[src/rtl/draw_scheduler_pkg.sv]
// Shared types and widths for the draw scheduler slice.
package draw_sched_pkg;

   localparam int unsigned POS_W     = 10;
   localparam int unsigned SLOT_ID_W = 4;
   // One extra bit so the scan index can step past the last slot.
   localparam int unsigned IDX_W     = SLOT_ID_W + 1;

   typedef enum logic [2:0] {
      IDLE,
      SCAN,
      LAUNCH,
      WAIT,
      DONE
   } state_t;

endpackage

[src/rtl/draw_watchdog.sv]
// Cycle counter guarding the draw_done wait; expired asserts at TIMEOUT-1.
module draw_watchdog #(
   parameter int unsigned TIMEOUT = 1024
) (
   input  logic clk,
   input  logic reset,
   input  logic clear,
   input  logic enable,
   output logic expired
);

   localparam int unsigned CNT_W = (TIMEOUT > 1) ? $clog2(TIMEOUT) : 1;

   logic [CNT_W-1:0] count;

   always_ff @(posedge clk or posedge reset) begin
      if (reset) begin
         count <= '0;
      end else if (clear) begin
         count <= '0;
      end else if (enable && !expired) begin
         count <= count + CNT_W'(1);
      end
   end

   assign expired = (count == CNT_W'(TIMEOUT - 1));

endmodule

[src/rtl/draw_scheduler.sv]
// Frame sequencer sharing one sprite draw unit among NUM_SLOTS objects.
// Optional erase-before-redraw storage is enabled by defining DRAW_ERASE_EN.
module draw_scheduler
   import draw_sched_pkg::*;
#(
   parameter int unsigned NUM_SLOTS = 8,
   parameter int unsigned TIMEOUT   = 1024
) (
   input  logic                         clk,
   input  logic                         reset,
   input  logic                         frame_start,
   input  logic [NUM_SLOTS-1:0]         obj_active,
   input  logic [POS_W*NUM_SLOTS-1:0]   obj_x,
   input  logic [POS_W*NUM_SLOTS-1:0]   obj_y,
   input  logic                         draw_done,
   output logic                         plot,
   output logic [POS_W-1:0]             x_pos,
   output logic [POS_W-1:0]             y_pos,
   output logic [SLOT_ID_W-1:0]         slot_id,
   output logic                         erase,
   output logic                         busy,
   output logic                         frame_done,
   output logic                         timeout_err,
   output logic                         overrun_err
);

   state_t             state;
   state_t             state_nxt;
   logic [IDX_W-1:0]   idx;
   logic               in_range;
   logic               scan_hit;
   logic               cur_act;
   logic [POS_W-1:0]   cur_x;
   logic [POS_W-1:0]   cur_y;
   logic               wd_clear;
   logic               wd_en;
   logic               wd_expired;

`ifdef DRAW_ERASE_EN
   logic [POS_W-1:0]     prev_x [NUM_SLOTS];
   logic [POS_W-1:0]     prev_y [NUM_SLOTS];
   logic [NUM_SLOTS-1:0] prev_valid;
   logic [POS_W-1:0]     new_x;
   logic [POS_W-1:0]     new_y;
   logic                 act_q;
   logic                 pend;
   logic                 cur_pv;
   logic [POS_W-1:0]     cur_px;
   logic [POS_W-1:0]     cur_py;
`endif

   assign in_range = (idx < IDX_W'(NUM_SLOTS));
   assign slot_id  = idx[SLOT_ID_W-1:0];

   // Per-slot view of the table at the current scan index.
   always_comb begin
      cur_act = 1'b0;
      cur_x   = '0;
      cur_y   = '0;
`ifdef DRAW_ERASE_EN
      cur_pv  = 1'b0;
      cur_px  = '0;
      cur_py  = '0;
`endif
      for (int unsigned i = 0; i < NUM_SLOTS; i++) begin
         if (idx == IDX_W'(i)) begin
            cur_act = obj_active[i];
            cur_x   = obj_x[POS_W*i +: POS_W];
            cur_y   = obj_y[POS_W*i +: POS_W];
`ifdef DRAW_ERASE_EN
            cur_pv  = prev_valid[i];
            cur_px  = prev_x[i];
            cur_py  = prev_y[i];
`endif
         end
      end
   end

`ifdef DRAW_ERASE_EN
   // A pending second pass relaunches the same slot without re-sampling inputs.
   assign scan_hit = pend || (in_range && (cur_act || cur_pv));
`else
   assign scan_hit = in_range && cur_act;
`endif

   always_ff @(posedge clk or posedge reset) begin
      if (reset) begin
         state <= IDLE;
      end else begin
         state <= state_nxt;
      end
   end

   always_comb begin
      state_nxt = state;
      case (state)
         IDLE:    if (frame_start) state_nxt = SCAN;
         SCAN: begin
            if (scan_hit)       state_nxt = LAUNCH;
            else if (!in_range) state_nxt = DONE;
         end
         LAUNCH:  state_nxt = WAIT;
         WAIT:    if (draw_done || wd_expired) state_nxt = SCAN;
         DONE:    state_nxt = IDLE;
         default: state_nxt = IDLE;
      endcase
   end

   always_comb begin
      plot       = (state == LAUNCH);
      busy       = (state == SCAN) || (state == LAUNCH) || (state == WAIT);
      frame_done = (state == DONE);
      wd_clear   = (state == LAUNCH);
      wd_en      = (state == WAIT);
   end

   draw_watchdog #(
      .TIMEOUT (TIMEOUT)
   ) u_watchdog (
      .clk     (clk),
      .reset   (reset),
      .clear   (wd_clear),
      .enable  (wd_en),
      .expired (wd_expired)
   );

   always_ff @(posedge clk or posedge reset) begin
      if (reset) begin
         idx         <= '0;
         x_pos       <= '0;
         y_pos       <= '0;
         timeout_err <= 1'b0;
         overrun_err <= 1'b0;
`ifdef DRAW_ERASE_EN
         erase       <= 1'b0;
         new_x       <= '0;
         new_y       <= '0;
         act_q       <= 1'b0;
         pend        <= 1'b0;
         prev_valid  <= '0;
         for (int unsigned i = 0; i < NUM_SLOTS; i++) begin
            prev_x[i] <= '0;
            prev_y[i] <= '0;
         end
`endif
      end else begin
         if (frame_start && (state != IDLE)) overrun_err <= 1'b1;
         if ((state == WAIT) && wd_expired && !draw_done) timeout_err <= 1'b1;

         case (state)
            IDLE: begin
               if (frame_start) idx <= '0;
`ifdef DRAW_ERASE_EN
               pend <= 1'b0;
`endif
            end
            SCAN: begin
               if (scan_hit) begin
`ifdef DRAW_ERASE_EN
                  if (pend) begin
                     x_pos <= new_x;
                     y_pos <= new_y;
                     erase <= 1'b0;
                     pend  <= 1'b0;
                  end else if (cur_pv) begin
                     x_pos <= cur_px;
                     y_pos <= cur_py;
                     erase <= 1'b1;
                     new_x <= cur_x;
                     new_y <= cur_y;
                     act_q <= cur_act;
                  end else begin
                     x_pos <= cur_x;
                     y_pos <= cur_y;
                     erase <= 1'b0;
                  end
`else
                  x_pos <= cur_x;
                  y_pos <= cur_y;
`endif
               end else if (in_range) begin
                  idx <= idx + IDX_W'(1);
               end
            end
            WAIT: begin
               if (draw_done || wd_expired) begin
`ifdef DRAW_ERASE_EN
                  if (erase && act_q) pend <= 1'b1;
                  else                idx  <= idx + IDX_W'(1);
                  for (int unsigned i = 0; i < NUM_SLOTS; i++) begin
                     if (idx == IDX_W'(i)) begin
                        if (!erase) begin
                           prev_x[i]     <= x_pos;
                           prev_y[i]     <= y_pos;
                           prev_valid[i] <= 1'b1;
                        end else if (!act_q) begin
                           prev_valid[i] <= 1'b0;
                        end
                     end
                  end
`else
                  idx <= idx + IDX_W'(1);
`endif
               end
            end
            default: ;
         endcase
      end
   end

`ifndef DRAW_ERASE_EN
   assign erase = 1'b0;
`endif

endmodule

[config.mk]
export PLATFORM = ihp-sg13g2
export DESIGN_NAME = draw_scheduler
export DESIGN_NICKNAME = d
export VERILOG_FILES = /design/src/rtl/draw_scheduler_pkg.sv /design/src/rtl/draw_watchdog.sv /design/src/rtl/draw_scheduler.sv
export SDC_FILE = /design/constraint.sdc
export NUM_CORES = 1
export LEC_CHECK = 0
export ABC_AREA = 1
export BUFFER_PORTS_ARGS = -buffer_cell sg13g2_buf_4
export CAP_MARGIN = 15
export CORE_MARGIN = 17
export CORE_UTILIZATION = 49
export CTS_BUF_LIST = sg13g2_buf_4 sg13g2_buf_8
export DETAILED_ROUTE_END_ITERATION = 10
export PLACE_DENSITY_LB_ADDON = 0.3
export RECOVER_POWER = 100
export SKIP_LAST_GASP = 1
export SYNTH_ARGS = -nofsm -noshare
export SYNTH_HDL_FRONTEND = slang
export SYNTH_SLANG_ARGS = --single-unit
export TNS_END_PERCENT = 20
[constraint.sdc]
create_clock -name clk -period 4 [get_ports clk]
set_input_delay 0.4 -clock clk [delete_from_list [all_inputs] [get_ports clk]]
set_output_delay 0.4 -clock clk [all_outputs]
set_load 0.02 [all_outputs]
# Word level (Yosys, flattened, before mapping)
# Cells that the tools add are included.
# totals
latchBits	0
mem_bits_rw	0
reg_bits	40
output_inout_bits	30
rom_bits	0
n_memories	0
in_bits	172
word_cells	81
# classes
muxes	36
bitwise_logic	0
n_mul	0
div_mod_pow	0
order_cmp	1
reduce_logical	18
eq_ne	17
shift	0
addsub	2
# ops
op	count
2-to-1 mux 10 bit	18
== test 5 x 3 -> 1 bit, second input constant	4
2-to-1 mux 5 bit	4
case mux 5 bit (3 select lines)	1
2-to-1 mux 3 bit	4
case mux 3 bit (4 select lines)	1
adder 10 x 1 -> 10 bit, second input constant	1
== test 10 bit, second input constant	1
== test 5 x 2 -> 1 bit, second input constant	2
2-to-1 mux 1 bit	8
inequality test 2 bit, second input constant	4
== test 3 x 2 -> 1 bit, second input constant	2
nonzero test 3 bit	2
adder 5 x 1 -> 5 bit, second input constant	1
== test 5 x 1 -> 1 bit, second input constant	1
logical AND 1 bit	5
logical NOT 5 bit	1
less-than comparator 5 x 4 -> 1 bit, second input constant	1
AND reduction 5 bit	1
== test 3 x 1 -> 1 bit, second input constant	1
== test 3 bit, second input constant	1
logical NOT 3 bit	1
logical OR 1 bit	3
inequality test 3 bit, second input constant	1
4 further kinds	5

# Logic depth before layout (Yosys ltp)
# Gate-level depths: netlist of the first run.
# depth
ltp_word	12
mapped_depth	11
mapped_depth_nobuf	10

# Modules after synthesis
# Synthesis of the first run repeated with hierarchy kept, for this count alone.
# unflattened
hier_cells	457
hier_area_um2	5648.4
# modules_own_cells
mod	n_inst	seq_area_each_um2	area_each_um2	cells_each
draw_scheduler	1	1469.7	4601.5	378
draw_watchdog	1	489.9	1046.9	79

# Worst setup path after synthesis of the first run
# No wires, ideal clock.
# synth_timing
path_kind	reg2reg
startpoint	register idx[2]
endpoint	register x_pos[8]
path_buffers	1
path_stages_with_launch	11
t_arrival_ns	1.114
synth_period_minus_slack_ns	1.236
required_ns	3.878
path_slack_ns	2.764
path_cell_list	dfrbpq_1 inv_1 nor3_1 nand3_1 nand2_1 nor2_1 nand2_1 nand2_1 inv_2 buf_8 mux2_1
# synth_via
elab_chain_len	11
# synth_lines
item	line	rtl
start, declared	draw_scheduler.sv:29	logic [IDX_W-1:0] idx;
start signal, assigned	draw_scheduler.sv:182	idx <= idx + IDX_W'(1);
start signal, assigned	draw_scheduler.sv:202	idx <= idx + IDX_W'(1);
logical NOT 5 bit	draw_scheduler.sv:66	if (idx == IDX_W'(i)) begin
2-to-1 mux 1 bit (8 in a row)	draw_scheduler.sv:66	
logical AND 1 bit	draw_scheduler.sv:83	assign scan_hit = in_range && cur_act;
AND reduction 2 bit (no line)	--	
end signal, assigned	draw_scheduler.sv:178	x_pos <= cur_x;
end, declared	draw_scheduler.sv:17	output logic [POS_W-1:0] x_pos,
# Several ways; a longest one is shown, not always the timed one.
# A chain may end at the register's enable or synchronous reset.

# Final worst setup path of the first run
# layout_timing
startpoint	register idx[2]
endpoint	register y_pos[8]
# layout_via
elab_chain_len	11
# layout_lines
item	line	rtl
logical NOT 5 bit	draw_scheduler.sv:66	
2-to-1 mux 1 bit (8 in a row)	draw_scheduler.sv:66	
logical AND 1 bit	draw_scheduler.sv:83	
AND reduction 2 bit (no line)	--	
end signal, assigned	draw_scheduler.sv:179	y_pos <= cur_y;
end, declared	draw_scheduler.sv:18	output logic [POS_W-1:0] y_pos,
# Several ways; a longest one is shown, not always the timed one.

==> reports/summary.txt, run 1 <==
outcome = complete, no violations
Synth Warn # = 1
CTS sink cnt = 40
post-CTS sizing = 0
DR pass1 iterations = 4
Synth area leaders = dfrbpq_1 (41%), a22oi_1 (18%), mux2_1 (7.1%)
# diodes = 0
Via-to-Cell Ratio = 6.40
DP Area = 7750 um^2
Data arrival, critical path = 1.98 ns
worst-path maximum fanout = 8
Seq/Total Area, Yosys = 40.6%
min-delay src = overrun_err$_DFFE_PP0P_
Yosys reg bits = 40
cell area after synthesis = 4830 um^2
tap cells = 0
Clk pwr share = 9.3%
port bufs = 200
chip width = 133 um
Worst Tran Pin Value = 0.479 ns
register area = 1960 um^2
core area = 9340 um^2
Combinational Power Share = 47.3%
full die area = 17800 um^2
CTS tree = built
final wirelength = 18100 um
Synth top cells by count = a22oi_1 (80), dfrbpq_1 (40), nand2_1 (29)
# Post-CTS Setup Buffers = 0
CTS root buffer = buf_4
initial antenna violation count = 0
Net Sw Power = 653 uW
Lkg Pwr = 183 nW
Initial Util = 51.7%
Clk Latency, worst-skew pair = 0.23 ns
max-fanout violation count = 0
Total Routing Usage GR = 13.5%
DR iter-0 viols = 295
Post-Synthesis Cells = 334
GPL Wtd Cong = 0.574
Setup TNS = 0 ns
routed vias = 3518
post-route cell area = 7640 um^2
CP Capture Type = flop
H-tree lvl count = 3
Final #Nets = 724
Fill cells = 356
CP Class = reg2reg
Cell Rows = 25
P&R area growth vs syn = 58.1%
RSZ-0062 raised after global routing = false
CP Launch Type = flop
DR WL/cell = 32.9 um
period utilisation layout = 47.0%
IO Pins = 202
Longest Clk Path Bufs = 2
GR Overflow Total = 0
Max Clock Skew = 0.00838 ns
first-pass GRT wire length = 26100 um
worst hold path class = reg2reg
largest net degree at the start of global routing = 9
vias in the first global route = 3411
area occupied by multi-input gates = 2500 um^2
Distinct cells, synth = 23
Antenna Nets Post-Route = 0
count leader, synth = a22oi_1
# Max-Cap Violations = 0
Finish-stage setup viols = 0
Avg Synthesized Cell Area = 14.5 um^2
Fmax = 0.532 GHz
Critical Path RT = 4.10 ns
cell taking the most area after synthesis = dfrbpq_1
DRC = 0
dpl hpwl = 15900 um
Hold Buf Count CTS = 0
Sw Share = 35.4%
Tmin final = 1.88 ns
final number of hold-violating endpoints = 0
Slew headroom = 80.9%
Synth top area share = 40.6%
Primary FF master, synth = dfrbpq_1
origin of the worst setup path = idx[2]$_DFFE_PP0P_
Worst R2R Start = idx[2]$_DFFE_PP0P_
CTS buffer count = 9
Clock transition at path regs = 0.04 ns
Die Y = 133 um
fin. max-slew vios = 0
pwr dens = 241 nW/um^2
share of layout cells above drive strength 1 = 32.9%
Synthesized Nets = 506
cell-internal power = 1.19 mW
maximum VDD drop = 3.36 mV
Flop pwr share = 43.3%
[registers in the layout, indices dropped and copies added, names as in the netlist]
register	flops
overrun_err	1
state	3
u_watchdog.count	10
timeout_err	1
x_pos	10
y_pos	10
idx	5
[layout by cell type, fill, tap and decap left out, types with 2 or more instances in the layout]
cell type,instances
nand3_1,14
o21ai_1,14
a21o_1,2
nor3_1,11
a22oi_1,80
dfrbpq_1,40
buf_1,59
nand2_1,34
inv_1,24
nand3b_1,3
a21oi_1,8
nor2_1,29
mux2_1,19
nor2b_1,5
nand4_1,23
buf_4,179
[layout make-up]
cell class / count / area share (%)
Multi-Input combinational cell: 245 / 32.7
Inverter: 25 / 1.80
Tie cell: 1 / 0.0949
Clock buffer: 9 / 1.71
Sequential cell: 40 / 25.6
Timing Repair Buffer: 230 / 38.1
[kinds of logic after synthesis]
family | share of synthesized area [%]
buf+inv | 7.02
simple gates | 22.5
flops | 40.6
other cells | 0.150
compound gates | 22.6
mux | 7.14
[routing by layer]
layer	vias to the layer above	track usage [%]	wire, um	share of wire, %
Metal1	1713	-	-	-
Metal2	1643	33.1	8480	47
Metal5	-	0	16	0.088
Metal4	2	1.00	1060	5.9
Metal3	160	21.4	8560	47
[final timing paths]
kind / endpoint / slack (ns) / cells past startpoint
max: y_pos[8]$_DFFE_PP0P_ / 2.12 / 11
min: overrun_err$_DFFE_PP0P_ / 0.29 / 1
max reg2reg: y_pos[8]$_DFFE_PP0P_ / 2.12 / 11
min reg2reg: overrun_err$_DFFE_PP0P_ / 0.29 / 1
max in group asynchronous: idx[1]$_DFFE_PP0P_ / 2.77 / 5
min in group asynchronous: x_pos[9]$_DFFE_PP0P_ / 0.60 / 2
[worst max-delay path, stage by stage (launching register included)]
cell and delay (ns):
dfrbpq_1 0.23, inv_1 0.08, nor3_1 0.28, nand3_1 0.13, nand2_1 0.07, nor2_1 0.06
nand2_1 0.06, nand2_1 0.07, inv_1 0.12, buf_1 0.18, buf_1 0.26, mux2_1 0.22
[power by group through the flow]
stage               sequential [mW]  clock, mW  combinational, mW
floorplan                     0.847          0              0.503
global placement              0.803          0              0.909
detailed placement            0.811          0              0.933
CTS                           0.805      0.173              0.943
global route                  0.810      0.186              0.947
finish                        0.800      0.172              0.873
[through the flow]
stage	std cells	hold WS (ns)	power [mW]	setup slack (ns)	util (%)
final	550	0.286	1.85	2.12	81.8
after global routing	550	0.304	1.94	1.95	81.8
after CTS	550	0.292	1.92	2.20	84.4
after detailed placement	541	0.281	1.74	2.21	83.0
after global placement	541	0.275	1.71	2.24	83.0
after floorplan	334	0.282	1.35	2.70	-
Power figures use the tool's default switching activity.
==> run 2, diff against run 1 <==
--- a/config.mk
+++ b/config.mk
@@ -9,7 +9,7 @@
 export BUFFER_PORTS_ARGS = -buffer_cell sg13g2_buf_4
 export CAP_MARGIN = 15
 export CORE_MARGIN = 17
-export CORE_UTILIZATION = 49
+export CORE_UTILIZATION = 45
 export CTS_BUF_LIST = sg13g2_buf_4 sg13g2_buf_8
 export DETAILED_ROUTE_END_ITERATION = 10
 export PLACE_DENSITY_LB_ADDON = 0.3
==> constraint.sdc (replaced) <==
create_clock -name clk -period 1.9 [get_ports clk]
set_input_delay 0.19 -clock clk [delete_from_list [all_inputs] [get_ports clk]]
set_output_delay 0.19 -clock clk [all_outputs]
set_load 0.02 [all_outputs]
==> run 2 against run 1 <==
  * Cell count up 0.91%
  * Critical path depth shrank 2
  * Sequential share of layout area is 0.18 points lower
  * Die area increased by 6.6%
  * Wire length is 0.96% lower
  * Clock power rose by 110%
  * Combinational power is 110% higher
==> reports/summary.txt, run 2 (same netlist as run 1, synthesis figures left out) <==
CP Launch Type = flop
IO Pins = 202
initial antenna violation count = 0
area occupied by multi-input gates = 2510 um^2
Clk pwr share = 9.1%
Initial Util = 47.7%
Setup TNS = 0 ns
Slowest-stage cell, CP = nand4_1
Sw Share = 35.3%
CTS tree = built
cell-internal power = 2.51 mW
period utilisation layout = 88.4%
CTS root buffer = buf_4
CP Cell Sequence = nand3_1 -> nor3_2 -> nand4_1 -> nor2_1 -> nand2_1 -> nand2_2 -> nand2_1 -> buf_1 -> o21ai_1
CP max stage delay = 0.22 ns
DR pass1 iterations = 4
worst-path maximum fanout = 6
Lkg Pwr = 218 nW
DRC = 0
Flop pwr share = 43.5%
Max Clock Skew = 0.00350 ns
most frequent cells in the layout = buf_4 (179), a22oi_1 (80), buf_1 (63)
Total Routing Usage GR = 12.6%
CTS buffer count = 9
port bufs = 200
Combinational Power Share = 47.4%
hold path depth = 2
P&R area growth vs syn = 59.3%
DR WL/cell = 32.3 um
Worst Tran Pin Value = 0.415 ns
hold slack = 0.168 ns
Critical Path RT = 1.99 ns
final wirelength = 17900 um
post-CTS sizing = 0
Finish-stage setup viols = 0
Cell Rows = 26
tap cells = 0
CTS sink cnt = 40
first-pass GRT wire length = 26300 um
Longest Clk Path Bufs = 2
DR iter-0 viols = 333
Antenna Nets Post-Route = 0
worst hold path class = in2reg
full die area = 18900 um^2
Worst Reg2Reg Path Length in Cells = 9
Tmin final = 1.68 ns
GR Overflow Total = 0
most common cell after layout, fill and taps aside = buf_4
RSZ-0062 raised after global routing = false
# Max-Cap Violations = 0
Die Y = 138 um
Data arrival, critical path = 1.77 ns
Via-to-Cell Ratio = 6.31
max-fanout violation count = 0
Hold Buf Count CTS = 0
# diodes = 0
largest net degree at the start of global routing = 9
Fmax = 0.595 GHz
Slew headroom = 83.5%
Post-Place Worst Slack = 0.264 ns
vias in the first global route = 3445
maximum VDD drop = 4.31 mV
final number of hold-violating endpoints = 0
fin. max-slew vios = 0
register area = 1960 um^2
Net Sw Power = 1.37 mW
Clock transition at path regs = 0.04 ns
CP Capture Type = flop
CP Class = reg2reg
Most common cell on crit path = nand2_1
chip width = 138 um
Fill cells = 464
setup ws final = 0.220 ns
share of layout cells above drive strength 1 = 33.5%
post-route cell area = 7700 um^2
largest registers = u_watchdog.count: 10 flops, x_pos: 10 flops, y_pos: 10 flops
DP Area = 7790 um^2
pwr dens = 504 nW/um^2
core area = 10100 um^2
dpl hpwl = 15800 um
outcome = complete, no violations
Clk Latency, worst-skew pair = 0.22 ns
routed vias = 3503
Final #Nets = 729
# Post-CTS Setup Buffers = 0
GPL Wtd Cong = 0.654
H-tree lvl count = 3
[run 2: cell types whose count changed in the layout (fill, tap and decap cells not counted)]
cell     before  now
nand2_2       0    2
inv_1        24   23
buf_2         0    1
nor3_1       11   10
buf_1        59   63
inv_2         1    2
nand2_1      34   32
nor3_2        1    2
[run 2: worst paths after layout]
path / start / slack, ns / endpoint
max in group asynchronous: reset / 0.99 / overrun_err$_DFFE_PP0P_
min reg2reg: timeout_err$_DFFE_PP0P_ / 0.29 / timeout_err$_DFFE_PP0P_
min: frame_start / 0.17 / overrun_err$_DFFE_PP0P_
max: u_watchdog.count[1]$_DFFE_PP0P_ / 0.22 / idx[1]$_DFFE_PP0P_
max reg2reg: u_watchdog.count[1]$_DFFE_PP0P_ / 0.22 / idx[1]$_DFFE_PP0P_
min in group asynchronous: reset / 0.42 / y_pos[0]$_DFFE_PP0P_
[run 2: metal layers]
| layer | global-route usage (%) | routed length (um) | up-vias |
|---|---|---|---|
| Metal1 | - | - | 1731 |
| Metal2 | 30.1 | 8380 | 1623 |
| Metal3 | 21.3 | 8730 | 143 |
| Metal4 | 0.122 | 775 | 6 |
| Metal5 | 0 | 51 | - |
[run 2: area by class of cell]
class                      instances  share of cell area (%)
tie                                1                  0.0943
sequential                        40                    25.5
clock buffer                       9                    1.70
inverter                          25                    1.81
multi-input combinational        245                    32.6
timing repair buffer             235                    38.3
[run 2: worst max-delay path, delay by kind of cell (launching register included)]
kind            cells  cell delay (ns)
flops               1             0.20
compound gates      1             0.10
buf+inv             1             0.15
simple gates        7             1.10
[run 2: stage by stage]
stage	utilization (%)	power (mW)	cells
2_1_floorplan	-	2.84	334
6_report	75.9	3.88	555
4_1_cts	78.1	4.04	555
3_3_place_gp	76.8	3.62	546
3_5_place_dp	76.8	3.69	546
5_1_grt	75.9	4.08	555
[run 2: power by group through the flow]
stage	Sequential, mW	Clock (mW)	Combinational, mW
detailed placement	1.71	0	1.98
global route	1.70	0.388	1.99
finish	1.69	0.353	1.84
global placement	1.70	0	1.92
CTS	1.70	0.356	1.98
floorplan	1.78	0	1.06
